## src/rtl/falafel_input_demux.sv

```systemverilog
// falafel_input_demux
//   Front-end request demultiplexer. Parses a serial stream of 2-beat
//   messages (header, payload) and steers each payload, tagged with the
//   header's message ID, into one of NUM_CH buffered request channels or
//   onto a registered config-register write port. Illegal opcodes are
//   dropped, flagged with a one-cycle pulse and counted (saturating).
//
// Ports
//   clk_i, rst_i       clock, synchronous active-high reset
//   req_val_i/rdy_o    input beat handshake, req_data_i beat contents
//   ch_val_o/ch_rdy_i  per-channel head valid / consumer ready
//   ch_data_o          per-channel head entry {id, payload}, channel c at slice c
//   ch_level_o         per-channel FIFO occupancy
//   cfg_wr_o           one-cycle config write strobe, cfg_addr_o/cfg_data_o held
//   err_o              one-cycle illegal-opcode pulse
//   err_count_o        saturating illegal-opcode count

// Per-channel FIFO. Head entry reads as zero while empty so the channel
// output is clean out of reset without clearing the storage array.
module falafel_ch_fifo #(
  parameter int ENT_W = 72,
  parameter int DEPTH = 4,
  parameter int LVL_W = $clog2(DEPTH + 1)
) (
  input  logic             clk_i,
  input  logic             rst_i,
  input  logic             push,
  input  logic [ENT_W-1:0] din,
  input  logic             rdy,
  output logic             val,
  output logic [ENT_W-1:0] dout,
  output logic             full,
  output logic [LVL_W-1:0] level
);
  localparam int PTR_W = $clog2(DEPTH);

  logic [ENT_W-1:0] mem [DEPTH];
  logic [PTR_W-1:0] rd_ptr, wr_ptr;
  logic [LVL_W-1:0] cnt;
  logic             pop;

  assign val   = (cnt != '0);
  assign full  = (cnt == LVL_W'(DEPTH));
  assign pop   = val && rdy;
  assign dout  = val ? mem[rd_ptr] : '0;
  assign level = cnt;

  // DEPTH is a power of two, so pointer overflow is the modulo wrap.
  always_ff @(posedge clk_i) begin
    if (rst_i) begin
      rd_ptr <= '0;
      wr_ptr <= '0;
      cnt    <= '0;
    end else begin
      if (push) wr_ptr <= wr_ptr + 1'b1;
      if (pop)  rd_ptr <= rd_ptr + 1'b1;
      case ({push, pop})
        2'b10:   cnt <= cnt + 1'b1;
        2'b01:   cnt <= cnt - 1'b1;
        default: ;
      endcase
    end
  end

  always_ff @(posedge clk_i) begin
    if (push) mem[wr_ptr] <= din;
  end
endmodule

module falafel_input_demux #(
  parameter int DATA_W     = 64,
  parameter int ID_W       = 8,
  parameter int OPCODE_W   = 4,
  parameter int REG_ADDR_W = 16,
  parameter int NUM_CH     = 2,
  parameter int FIFO_DEPTH = 4
) (
  input  logic                                         clk_i,
  input  logic                                         rst_i,
  input  logic                                         req_val_i,
  output logic                                         req_rdy_o,
  input  logic [DATA_W-1:0]                            req_data_i,
  output logic [NUM_CH-1:0]                            ch_val_o,
  input  logic [NUM_CH-1:0]                            ch_rdy_i,
  output logic [NUM_CH*(ID_W+DATA_W)-1:0]              ch_data_o,
  output logic [NUM_CH*$clog2(FIFO_DEPTH+1)-1:0]       ch_level_o,
  output logic                                         cfg_wr_o,
  output logic [REG_ADDR_W-1:0]                        cfg_addr_o,
  output logic [DATA_W-1:0]                            cfg_data_o,
  output logic                                         err_o,
  output logic [15:0]                                  err_count_o
);
  localparam int ENT_W = ID_W + DATA_W;
  localparam int LVL_W = $clog2(FIFO_DEPTH + 1);
  localparam int HDR_W = OPCODE_W + ID_W + REG_ADDR_W;

  typedef struct packed {
    logic [REG_ADDR_W-1:0] addr;
    logic [ID_W-1:0]       id;
    logic [OPCODE_W-1:0]   op;
  } hdr_t;

  typedef struct packed {
    logic [ID_W-1:0]   id;
    logic [DATA_W-1:0] payload;
  } ent_t;

  typedef enum logic [1:0] {S_HDR, S_DATA, S_CFG} state_t;

  state_t state_q, state_d;
  hdr_t   hdr;
  logic   is_ch, is_cfg, illegal;
  logic   accept_hdr, accept_pl, accept_cfg;
  logic   tgt_full;

  logic [OPCODE_W-1:0]   tgt_q;
  logic [ID_W-1:0]       id_q;
  logic [REG_ADDR_W-1:0] addr_q;
  ent_t                  push_ent;

  logic [NUM_CH-1:0]            push, full;
  logic [NUM_CH-1:0][ENT_W-1:0] ch_data;
  logic [NUM_CH-1:0][LVL_W-1:0] ch_level;

  // Bits above the addr field are don't-care.
  assign hdr     = hdr_t'(req_data_i[HDR_W-1:0]);
  assign is_ch   = (hdr.op < OPCODE_W'(NUM_CH));
  assign is_cfg  = (hdr.op == OPCODE_W'(NUM_CH));
  assign illegal = !is_ch && !is_cfg;

  // Full flag of the channel the pending payload is headed for.
  always_comb begin
    tgt_full = 1'b0;
    for (int c = 0; c < NUM_CH; c++)
      if (tgt_q == OPCODE_W'(c)) tgt_full = full[c];
  end

  assign accept_hdr = (state_q == S_HDR)  && req_val_i;
  assign accept_pl  = (state_q == S_DATA) && req_val_i && !tgt_full;
  assign accept_cfg = (state_q == S_CFG)  && req_val_i;

  always_ff @(posedge clk_i) begin
    if (rst_i) state_q <= S_HDR;
    else       state_q <= state_d;
  end

  // req_rdy_o depends on state and full flags only, never on req_val_i.
  always_comb begin
    state_d   = state_q;
    req_rdy_o = 1'b1;
    case (state_q)
      S_HDR: begin
        if (req_val_i) begin
          if (is_ch)       state_d = S_DATA;
          else if (is_cfg) state_d = S_CFG;
        end
      end
      S_DATA: begin
        req_rdy_o = !tgt_full;
        if (req_val_i && !tgt_full) state_d = S_HDR;
      end
      S_CFG: begin
        if (req_val_i) state_d = S_HDR;
      end
      default: state_d = S_HDR;
    endcase
  end

  always_ff @(posedge clk_i) begin
    if (rst_i) begin
      tgt_q       <= '0;
      id_q        <= '0;
      addr_q      <= '0;
      cfg_wr_o    <= 1'b0;
      cfg_addr_o  <= '0;
      cfg_data_o  <= '0;
      err_o       <= 1'b0;
      err_count_o <= '0;
    end else begin
      if (accept_hdr) begin
        tgt_q  <= hdr.op;
        id_q   <= hdr.id;
        addr_q <= hdr.addr;
      end
      cfg_wr_o <= accept_cfg;
      if (accept_cfg) begin
        cfg_addr_o <= addr_q;
        cfg_data_o <= req_data_i;
      end
      err_o <= accept_hdr && illegal;
      if (accept_hdr && illegal && (err_count_o != 16'hFFFF))
        err_count_o <= err_count_o + 16'd1;
    end
  end

  assign push_ent.id      = id_q;
  assign push_ent.payload = req_data_i;

  for (genvar c = 0; c < NUM_CH; c++) begin : g_ch
    assign push[c] = accept_pl && (tgt_q == OPCODE_W'(c));

    falafel_ch_fifo #(
      .ENT_W (ENT_W),
      .DEPTH (FIFO_DEPTH),
      .LVL_W (LVL_W)
    ) u_fifo (
      .clk_i (clk_i),
      .rst_i (rst_i),
      .push  (push[c]),
      .din   (push_ent),
      .rdy   (ch_rdy_i[c]),
      .val   (ch_val_o[c]),
      .dout  (ch_data[c]),
      .full  (full[c]),
      .level (ch_level[c])
    );
  end

  assign ch_data_o  = ch_data;
  assign ch_level_o = ch_level;
endmodule
```

## config.mk

```make
export PLATFORM = asap7
export DESIGN_NAME = falafel_input_demux
export DESIGN_NICKNAME = d
export VERILOG_FILES = /design/src/rtl/falafel_input_demux.sv
export SDC_FILE = /design/constraint.sdc
export NUM_CORES = 1
export LEC_CHECK = 0
export BUFFER_PORTS_ARGS = -buffer_cell BUFx2_ASAP7_75t_R
export CAP_MARGIN = 15
export CORE_MARGIN = 2
export CORE_UTILIZATION = 55
export CORNER = BC
export DETAILED_ROUTE_END_ITERATION = 7
export PLACE_DENSITY = 0.82
export SYNTH_ARGS = -nofsm -noshare
export SYNTH_HDL_FRONTEND = slang
export SYNTH_HIERARCHICAL = 1
export SYNTH_MINIMUM_KEEP_SIZE = 0
export SYNTH_SLANG_ARGS = --single-unit
export TNS_END_PERCENT = 20
```

## constraint.sdc

```tcl
# times in ps, capacitances in fF
create_clock -name clk_i -period 220 [get_ports clk_i]
set_input_delay 0 -clock clk_i [delete_from_list [all_inputs] [get_ports clk_i]]
set_output_delay 0 -clock clk_i [all_outputs]
set_load 5 [all_outputs]
```

==> results of run 1 <==
==> sequential cells by signal, indices dropped and copies added (netlist names), 6 cells and up, named ones only <==
signal	flops
g_ch.u_fifo/mem	576
cfg_addr_o	16
id_q	8
g_ch.u_fifo/level	6
err_count_o	16
cfg_data_o	64
addr_q	16
==> worst max-delay path, delay by kind of cell (launching register included) <==
kind                   cells  cell delay (ps)
AOI/OAI and AO/OA          2               75
buffers and inverters      4               57
DFF                        1               41
==> metrics by stage <==
step | total power, mW | std cells
after global placement | 8.07 | 4346
final | 11.8 | 4751
after global routing | 12.0 | 4751
after detailed placement | 8.09 | 4346
after CTS | 11.8 | 4736
after floorplan | 7.79 | 3908
==> cells by family after synthesis <==
| family | after synthesis |
|---|---|
| AOI/OAI and AO/OA | 1165 |
| xor gates and xnor gates | 2 |
| buffers and inverters | 934 |
| DFF | 722 |
| and+or+nand+nor | 1085 |
==> worst min path at each step <==
| stage | endpoint | depth (start not counted) | slack, ps | from |
|---|---|---|---|---|
| floorplan | g_ch[0].u_fifo/wr_ptr[0] | 1 | -5 | rst_i |
| global placement | g_ch[0].u_fifo/mem[0][3] | 2 | 24 | req_data_i[3] |
| detailed placement | g_ch[0].u_fifo/mem[0][3] | 2 | 24 | req_data_i[3] |
| CTS | g_ch[0].u_fifo/mem[0][23] | 6 | 0.003 | req_data_i[23] |
| global route | state_q[0] | 7 | 0.7 | req_val_i |
| finish | g_ch[0].u_fifo/mem[0][20] | 6 | 5 | req_data_i[20] |
==> cell usage in the layout (no fill, tap or decap), types with 124 or more instances in the layout <==
cell,synthesis,final
AND4x1_ASAP7_75t_R,154,154
AO21x1_ASAP7_75t_R,174,174
AO21x2_ASAP7_75t_R,129,129
BUFx2_ASAP7_75t_R,225,548
BUFx3_ASAP7_75t_R,63,124
BUFx6f_ASAP7_75t_R,35,155
DFFHQNx1_ASAP7_75t_R,722,714
INVx1_ASAP7_75t_R,563,558
NAND2x1_ASAP7_75t_R,333,327
NOR2x1_ASAP7_75t_R,156,154
OA211x2_ASAP7_75t_R,398,398
OA21x2_ASAP7_75t_R,441,441
OR3x1_ASAP7_75t_R,155,152
OR4x1_ASAP7_75t_R,150,150
==> power groups by stage <==
| stage | logic [mW] | registers, mW | clock network [mW] |
|---|---|---|---|
| floorplan | 1.63 | 6.16 | 0 |
| global placement | 1.89 | 6.19 | 0 |
| detailed placement | 1.91 | 6.19 | 0 |
| CTS | 2.05 | 6.03 | 3.70 |
| global route | 2.16 | 6.04 | 3.83 |
| finish | 2.08 | 6.03 | 3.71 |
==> per-layer routing <==
metal	part of all wire [%]	wire length (um)
M4	15	2040
M7	0.023	3
M3	48	6300
M5	3.4	447
M6	0.0076	1
M2	33	4350
==> area by class of cell <==
class / instances / area, um2
Fill cell: 4228 / 321
Multi-Input combinational cell: 2252 / 225
Sequential cell: 722 / 211
Timing Repair Buffer: 863 / 82.5
Inverter: 569 / 25.1
Clock buffer: 66 / 15.7
Tap cell: 276 / 8.05
Clock inverter: 2 / 0.146
Timing Repair inverter: 1 / 0.102
==> timing repair <==
item	CTS	global route
setup buffers	8	12
gates resized for setup	217	93
hold endpoints to repair	641	0
endpoints found under the setup margin	659	719
pin swaps	6	58
gates cloned	13	4
hold buffers	301	0
==> impl_metrics.py, run 1 <==
metrics = {
    "status": {
        "outcome": "finished, violations left",
        "violations": "negative setup slack",
    },
    "finish": {
        "layout-area-overhead-vs-synth_pct": 14.7,
        "antenna_cells": 0,
        "final_core_util_pct": 63.8,
        "post-route-cell-area_um2": 567,
        "drive_gt1_share_pct": 45.5,
        "num-nets-final": 4516,
    },
    "placed_design": {
        "placement_cell_area_um2": 516,
        "dp_hpwl_mm": 8.39,
        "pre_cts_slack_ps": -10.7,
        "io_buffer_count": 319,
        "routabilityCongestion": 0.567,
    },
    "timing": {
        "worst_slew_margin_rel_pct": 50.8,
        "max_freq_mhz": 3590,
        "final_period_minus_worst_setup_slack_ps": 279,
        "worstMarginPinSlew_ps": 158,
        "finalSetupViolCount": 668,
        "final.setup.worst_slack_ps": -58.9,
        "final_hold_viol_count": 0,
        "final.hold.worst_slack_ps": 5.25,
        "unrepaired_setup_endpoints_after_global_routing": "yes",
        "finClkSkew_ps": 8.45,
        "min_period_over_period_pct": 127,
        "timing_max_transition_violations_final": 0,
        "fin_tns_setup_ps": -10984,
    },
    "floorplan": {
        "chipHeight_um": 34.0,
        "start_util_pct": 55.6,
        "ios": 320,
        "fp.coreArea_um2": 889,
        "core.rowCount": 110,
        "die_outline_width_um": 34.0,
        "die-area_um2": 1150,
    },
    "detailed_routing": {
        "via_per_inst": 8.14,
        "ant_nets": 0,
        "drt_drc_violations_left": 0,
        "first_iter_violations": 1277,
        "routed_wire_length_mm": 13.1,
        "wire_per_inst_um": 2.77,
        "dr.pass1.iters": 5,
        "vias": 38661,
    },
    "global_routing": {
        "m2_track_utilization_from_global_routing_pct": 30.1,
        "grt_use_m3_pct": 26.5,
        "largest_net_degree_at_the_start_of_global_routing": 74,
        "grt-busiest-layer": "M2",
        "gr-usage-m4_pct": 4.12,
        "first_pass_grt_wire_length_mm": 19.5,
        "gr_usage_total_pct": 13.1,
        "first_global_vias": 34068,
        "globalRouteOverflowTotal": 0,
    },
    "pwr": {
        "cellLeakagePower_nw": 437,
        "power.net_switching_mw": 2.89,
        "cellInternalPower_mw": 8.93,
        "seq_power_share_pct": 51.0,
        "power_switching_share_pct": 24.4,
        "share_clk_of_total_power_pct": 31.4,
        "pwr-share-comb_pct": 17.6,
        "p_per_area_nw_per_um2": 20800,
        "ir_drop_uv": 8920,
    },
    "synthesis": {
        "synthFlopType": "DFFHQNx1_ASAP7_75t_R",
        "yosys.area_share.adder_pct": 0,
        "netlist_instances": 3908,
        "synth-simple-area-share_pct": 20.4,
        "synth.top_cell.area_share_pct": 42.6,
        "ys_ff_latch": 722,
        "synth_comb_area_leader": "compound AO/OA/AOI/OAI gates",
        "synth_seq_area_share_pct": 42.6,
        "netlist_top_cells_count": "DFFHQNx1_ASAP7_75t_R (722), INVx1_ASAP7_75t_R (563), OA21x2_ASAP7_75t_R (441), OA211x2_ASAP7_75t_R (398), NAND2x1_ASAP7_75t_R (333)",
        "synth-compound-area-share_pct": 24.9,
        "mappedNetlistArea_um2": 494,
        "synth_xor_xnor_area_share_pct": 0.0649,
        "synth_top_cells_by_area": "DFFHQNx1_ASAP7_75t_R (43%), OA211x2_ASAP7_75t_R (9.4%), OA21x2_ASAP7_75t_R (9.1%), NAND2x1_ASAP7_75t_R (5.9%), INVx1_ASAP7_75t_R (5.0%)",
        "avgSynthCellArea_um2": 0.126,
        "yosys_warns": 34,
        "synth_async_sr_flop_share_pct": 0,
        "synth_largest_area_cell": "DFFHQNx1_ASAP7_75t_R",
        "yosys.cell_types.count": 40,
        "postSynthNetCount": 3977,
        "synth_most_common_cell": "DFFHQNx1_ASAP7_75t_R",
    },
    "critical_path": {
        "crit_end": "ch_data_o[87]",
        "critPathMaxFanout": 72,
        "cp_data_arrival_time_ps": 279,
        "critPathMaxStageDelay_ps": 55,
        "timing.rr.start": "tgt_q[1]",
        "r2r.worst_path.cells": 7,
        "crit_path_end_kind": "primary output",
        "setup.worst_path.class": "reg2out",
        "timing.rr.end": "g_ch[1].u_fifo/mem[1][30]",
        "setup.reg_to_reg.worst_slack_ps": -26,
        "critPathRequiredTime_ps": 220,
        "critical_path_cell_by_cell": "BUFx3 > INVx2 > BUFx10 > OA211x2 > OA21x2 > BUFx6f",
        "cp-start-kind": "register",
        "worst_path_max_delay_cell": "OA211x2_ASAP7_75t_R",
    },
    "clock_tree": {
        "clk_path_buf_depth": 3,
        "cts.clk_slew.worst_paths_ps": 15,
        "clock_tree_from_tritoncts": "done",
        "tritoncts_num_sinks": 722,
        "clock_latency_at_the_later_pin_of_the_worst_skew_pair_ps": 74,
        "numCtsBuffers": 38,
        "ctsRootBufferMaster": "BUFx8_ASAP7_75t_R",
        "cts_h_tree_depth": 2,
    },
    "worst_hold_path": {
        "min_path_type": "in2reg",
    },
    "flow_run": {
        "cap_viol_max_count": 0,
    },
}
Note: power is estimated with default switching activity, not from simulation.
==> run 2: changes to the inputs <==
--- a/config.mk
+++ b/config.mk
@@ -8,10 +8,10 @@
 export BUFFER_PORTS_ARGS = -buffer_cell BUFx2_ASAP7_75t_R
 export CAP_MARGIN = 15
 export CORE_MARGIN = 2
-export CORE_UTILIZATION = 55
+export CORE_UTILIZATION = 40
 export CORNER = BC
 export DETAILED_ROUTE_END_ITERATION = 7
-export PLACE_DENSITY = 0.82
+export PLACE_DENSITY = 0.64
 export SYNTH_ARGS = -nofsm -noshare
 export SYNTH_HDL_FRONTEND = slang
 export SYNTH_HIERARCHICAL = 1
==> run 2 against run 1 <==
The run still ends with negative setup slack unresolved. Core utilization fell by 17 points. Largest cell class unchanged. Clock power up 6.5%. Total power grew 2.1%. Largest power group unchanged. Maximum frequency up 6.6%. Global-route usage shrank 2.7 points. Critical path type unchanged. Hold slack better by 1.1 ps. Worst setup slack better by 17 ps. First-iteration DRC count shrank 21%. Critical path depth decreased by 1. Sequential cell count stayed put. Via count fell by 0.80%. Count of clock-buffer cells in the layout shrank 3.
==> impl_metrics.py, run 2 (synthesis gave the netlist of run 1 again) <==
metrics = {
    "status": {
        "outcome": "finished, violations left",
        "violations": "negative setup slack",
    },
    "worst_hold_path": {
        "min_path_type": "in2reg",
    },
    "critical_path": {
        "critical_path.most_common_cell": "BUFx6f_ASAP7_75t_R",
        "critPathBufInv": 3,
        "cp_data_arrival_time_ps": 262,
        "worst_path_max_delay_cell": "DFFHQNx3_ASAP7_75t_R",
        "critPathRequiredTime_ps": 220,
        "critPathMaxStageDelay_ps": 57,
        "crit_path_end_kind": "primary output",
        "setup.worst_path.class": "reg2out",
        "critPathTopFamily": "buffers and inverters",
        "critical_path_depth": 5,
        "critical_path_cell_by_cell": "BUFx6f > BUFx6f > OA211x2 > OA21x2 > BUFx2",
        "timing.rr.end": "g_ch[1].u_fifo/mem[2][3]",
        "setup.reg_to_reg.worst_slack_ps": -33,
        "critPathMaxFanout": 24,
        "crit_end": "ch_data_o[141]",
        "cp-start-kind": "register",
        "r2r.worst_path.cells": 9,
        "timing.rr.start": "g_ch[1].u_fifo/level[2]",
    },
    "pwr": {
        "ir_drop_uv": 8740,
        "p_per_area_nw_per_um2": 21100,
        "cellLeakagePower_nw": 435,
    },
    "global_routing": {
        "gr_usage_total_pct": 10.3,
        "largest_net_degree_at_the_start_of_global_routing": 74,
        "first_global_vias": 33099,
        "globalRouteOverflowTotal": 0,
        "first_pass_grt_wire_length_mm": 20.0,
    },
    "clock_tree": {
        "clock_tree_from_tritoncts": "done",
        "clock_latency_at_the_later_pin_of_the_worst_skew_pair_ps": 77,
        "cts.clk_slew.worst_paths_ps": 14,
        "clk_path_buf_depth": 3,
        "cts_h_tree_depth": 2,
        "tritoncts_num_sinks": 722,
        "ctsRootBufferMaster": "BUFx8_ASAP7_75t_R",
        "numCtsBuffers": 40,
    },
    "finish": {
        "layout-area-overhead-vs-synth_pct": 15.7,
        "antenna_cells": 0,
        "layout.cells.most_common": "DFFHQNx1_ASAP7_75t_R",
        "layout.filler_cells": 6130,
        "final_cell_mix": "DFFHQNx1_ASAP7_75t_R (713), BUFx2_ASAP7_75t_R (615), INVx1_ASAP7_75t_R (557)",
        "max_reg_flops": 576,
        "max_flop_register": "g_ch.u_fifo/mem",
        "drive_gt1_share_pct": 46.2,
        "num-nets-final": 4568,
        "reg.largest.list": "g_ch.u_fifo/mem x576, cfg_data_o x64",
        "final_core_util_pct": 46.8,
    },
    "placed_design": {
        "pre_cts_slack_ps": -22.2,
        "dp_hpwl_mm": 9.10,
        "routabilityCongestion": 0.554,
        "io_buffer_count": 319,
    },
    "floorplan": {
        "ios": 320,
        "start_util_pct": 40.5,
        "fp.coreArea_um2": 1220,
        "chipHeight_um": 39.2,
        "die_outline_width_um": 39.2,
        "die-area_um2": 1530,
        "core.rowCount": 129,
    },
    "timing": {
        "final_period_minus_worst_setup_slack_ps": 262,
        "unrepaired_setup_endpoints_after_global_routing": "yes",
        "min_period_over_period_pct": 119,
        "finClkSkew_ps": 8.59,
        "fin_tns_setup_ps": -10951,
        "worst_slew_margin_rel_pct": 40.2,
        "max_freq_mhz": 3820,
        "finalSetupViolCount": 705,
        "timing_max_transition_violations_final": 0,
        "final_hold_viol_count": 0,
        "worstMarginPinSlew_ps": 191,
        "final.setup.worst_slack_ps": -41.6,
    },
    "detailed_routing": {
        "vias": 38350,
        "via_per_inst": 7.91,
        "route.m4.wl_mm": 1.52,
        "route.m3.wl_mm": 6.50,
        "drt_drc_violations_left": 0,
        "first_iter_violations": 1013,
        "wire_per_inst_um": 2.87,
        "dr.pass1.iters": 4,
        "ant_nets": 0,
        "routed_wire_length_mm": 13.9,
        "m2_length_mm": 5.52,
    },
    "flow_run": {
        "cap_viol_max_count": 0,
    },
}
-- run 2: area by class of cell --
class | instances | area, um2 | area share [%]
tap | 323 | 9.42 | 1.65
timing repair buffer | 914 | 83.6 | 14.6
clock inverter | 8 | 1.11 | 0.194
sequential | 722 | 211 | 36.9
multi-input combinational | 2252 | 225 | 39.3
inverter | 569 | 25.4 | 4.44
clock buffer | 63 | 16.5 | 2.89
-- run 2: repair_timing --
item | CTS | global route
endpoints found under the setup margin | 718 | 722
gates resized for setup | 148 | 76
setup buffers | 5 | 9
endpoints found under the hold margin | 642 | 0
hold buffers | 336 | 0
pin swaps | 52 | 18
gates cloned | 5 | 11
-- run 2: worst register-to-register path: cells and delay by family (launching register included) --
kind                   cells  stage delay (ps)
AOI/OAI and AO/OA          1               16
buffers and inverters      4               52
and+or+nand+nor            4              129
DFF                        1               43
-- run 2: routing by layer --
layer  vias to the layer above  part of all wire, %  GRT usage, %
M3                        2439                   47          20.3
M2                       21175                   40          25.3
M7                           -                    0             0
M5                           0                  2.7          1.91
M1                       14414                    -             -
M4                         322                   11          2.71
M6                           0                    0             0
-- run 2: stage by stage --
stage / std cells / hold slack [ps] / cell area, um2 / total power, mW
after floorplan: 3908 / -5.27 / 494 / 7.79
after global placement: 4414 / 24.6 / 519 / 8.09
after detailed placement: 4414 / 24.0 / 519 / 8.10
after CTS: 4831 / 0.202 / 567 / 12.1
after global routing: 4851 / 0.994 / 572 / 12.3
final: 4851 / 6.40 / 572 / 12.1
-- run 2: where the power goes --
part           internal (mW)  leakage [nW]  switching (mW)
combinational           1.30           302           0.790
sequential              5.68           116           0.339
clock                   2.12          16.8            1.84
total                   9.10           435            2.96
-- run 2: worst min path at each step --
| stage | from | endpoint | slack [ps] | cells past startpoint |
|---|---|---|---|---|
| floorplan | rst_i | g_ch[0].u_fifo/wr_ptr[0] | -5 | 1 |
| global placement | rst_i | g_ch[0].u_fifo/wr_ptr[1] | 25 | 2 |
| detailed placement | rst_i | g_ch[0].u_fifo/wr_ptr[1] | 24 | 2 |
| CTS | req_data_i[26] | g_ch[0].u_fifo/mem[0][26] | 0.2 | 6 |
| global route | req_data_i[26] | g_ch[0].u_fifo/mem[0][26] | 1 | 6 |
| finish | req_data_i[26] | g_ch[0].u_fifo/mem[0][26] | 6 | 6 |
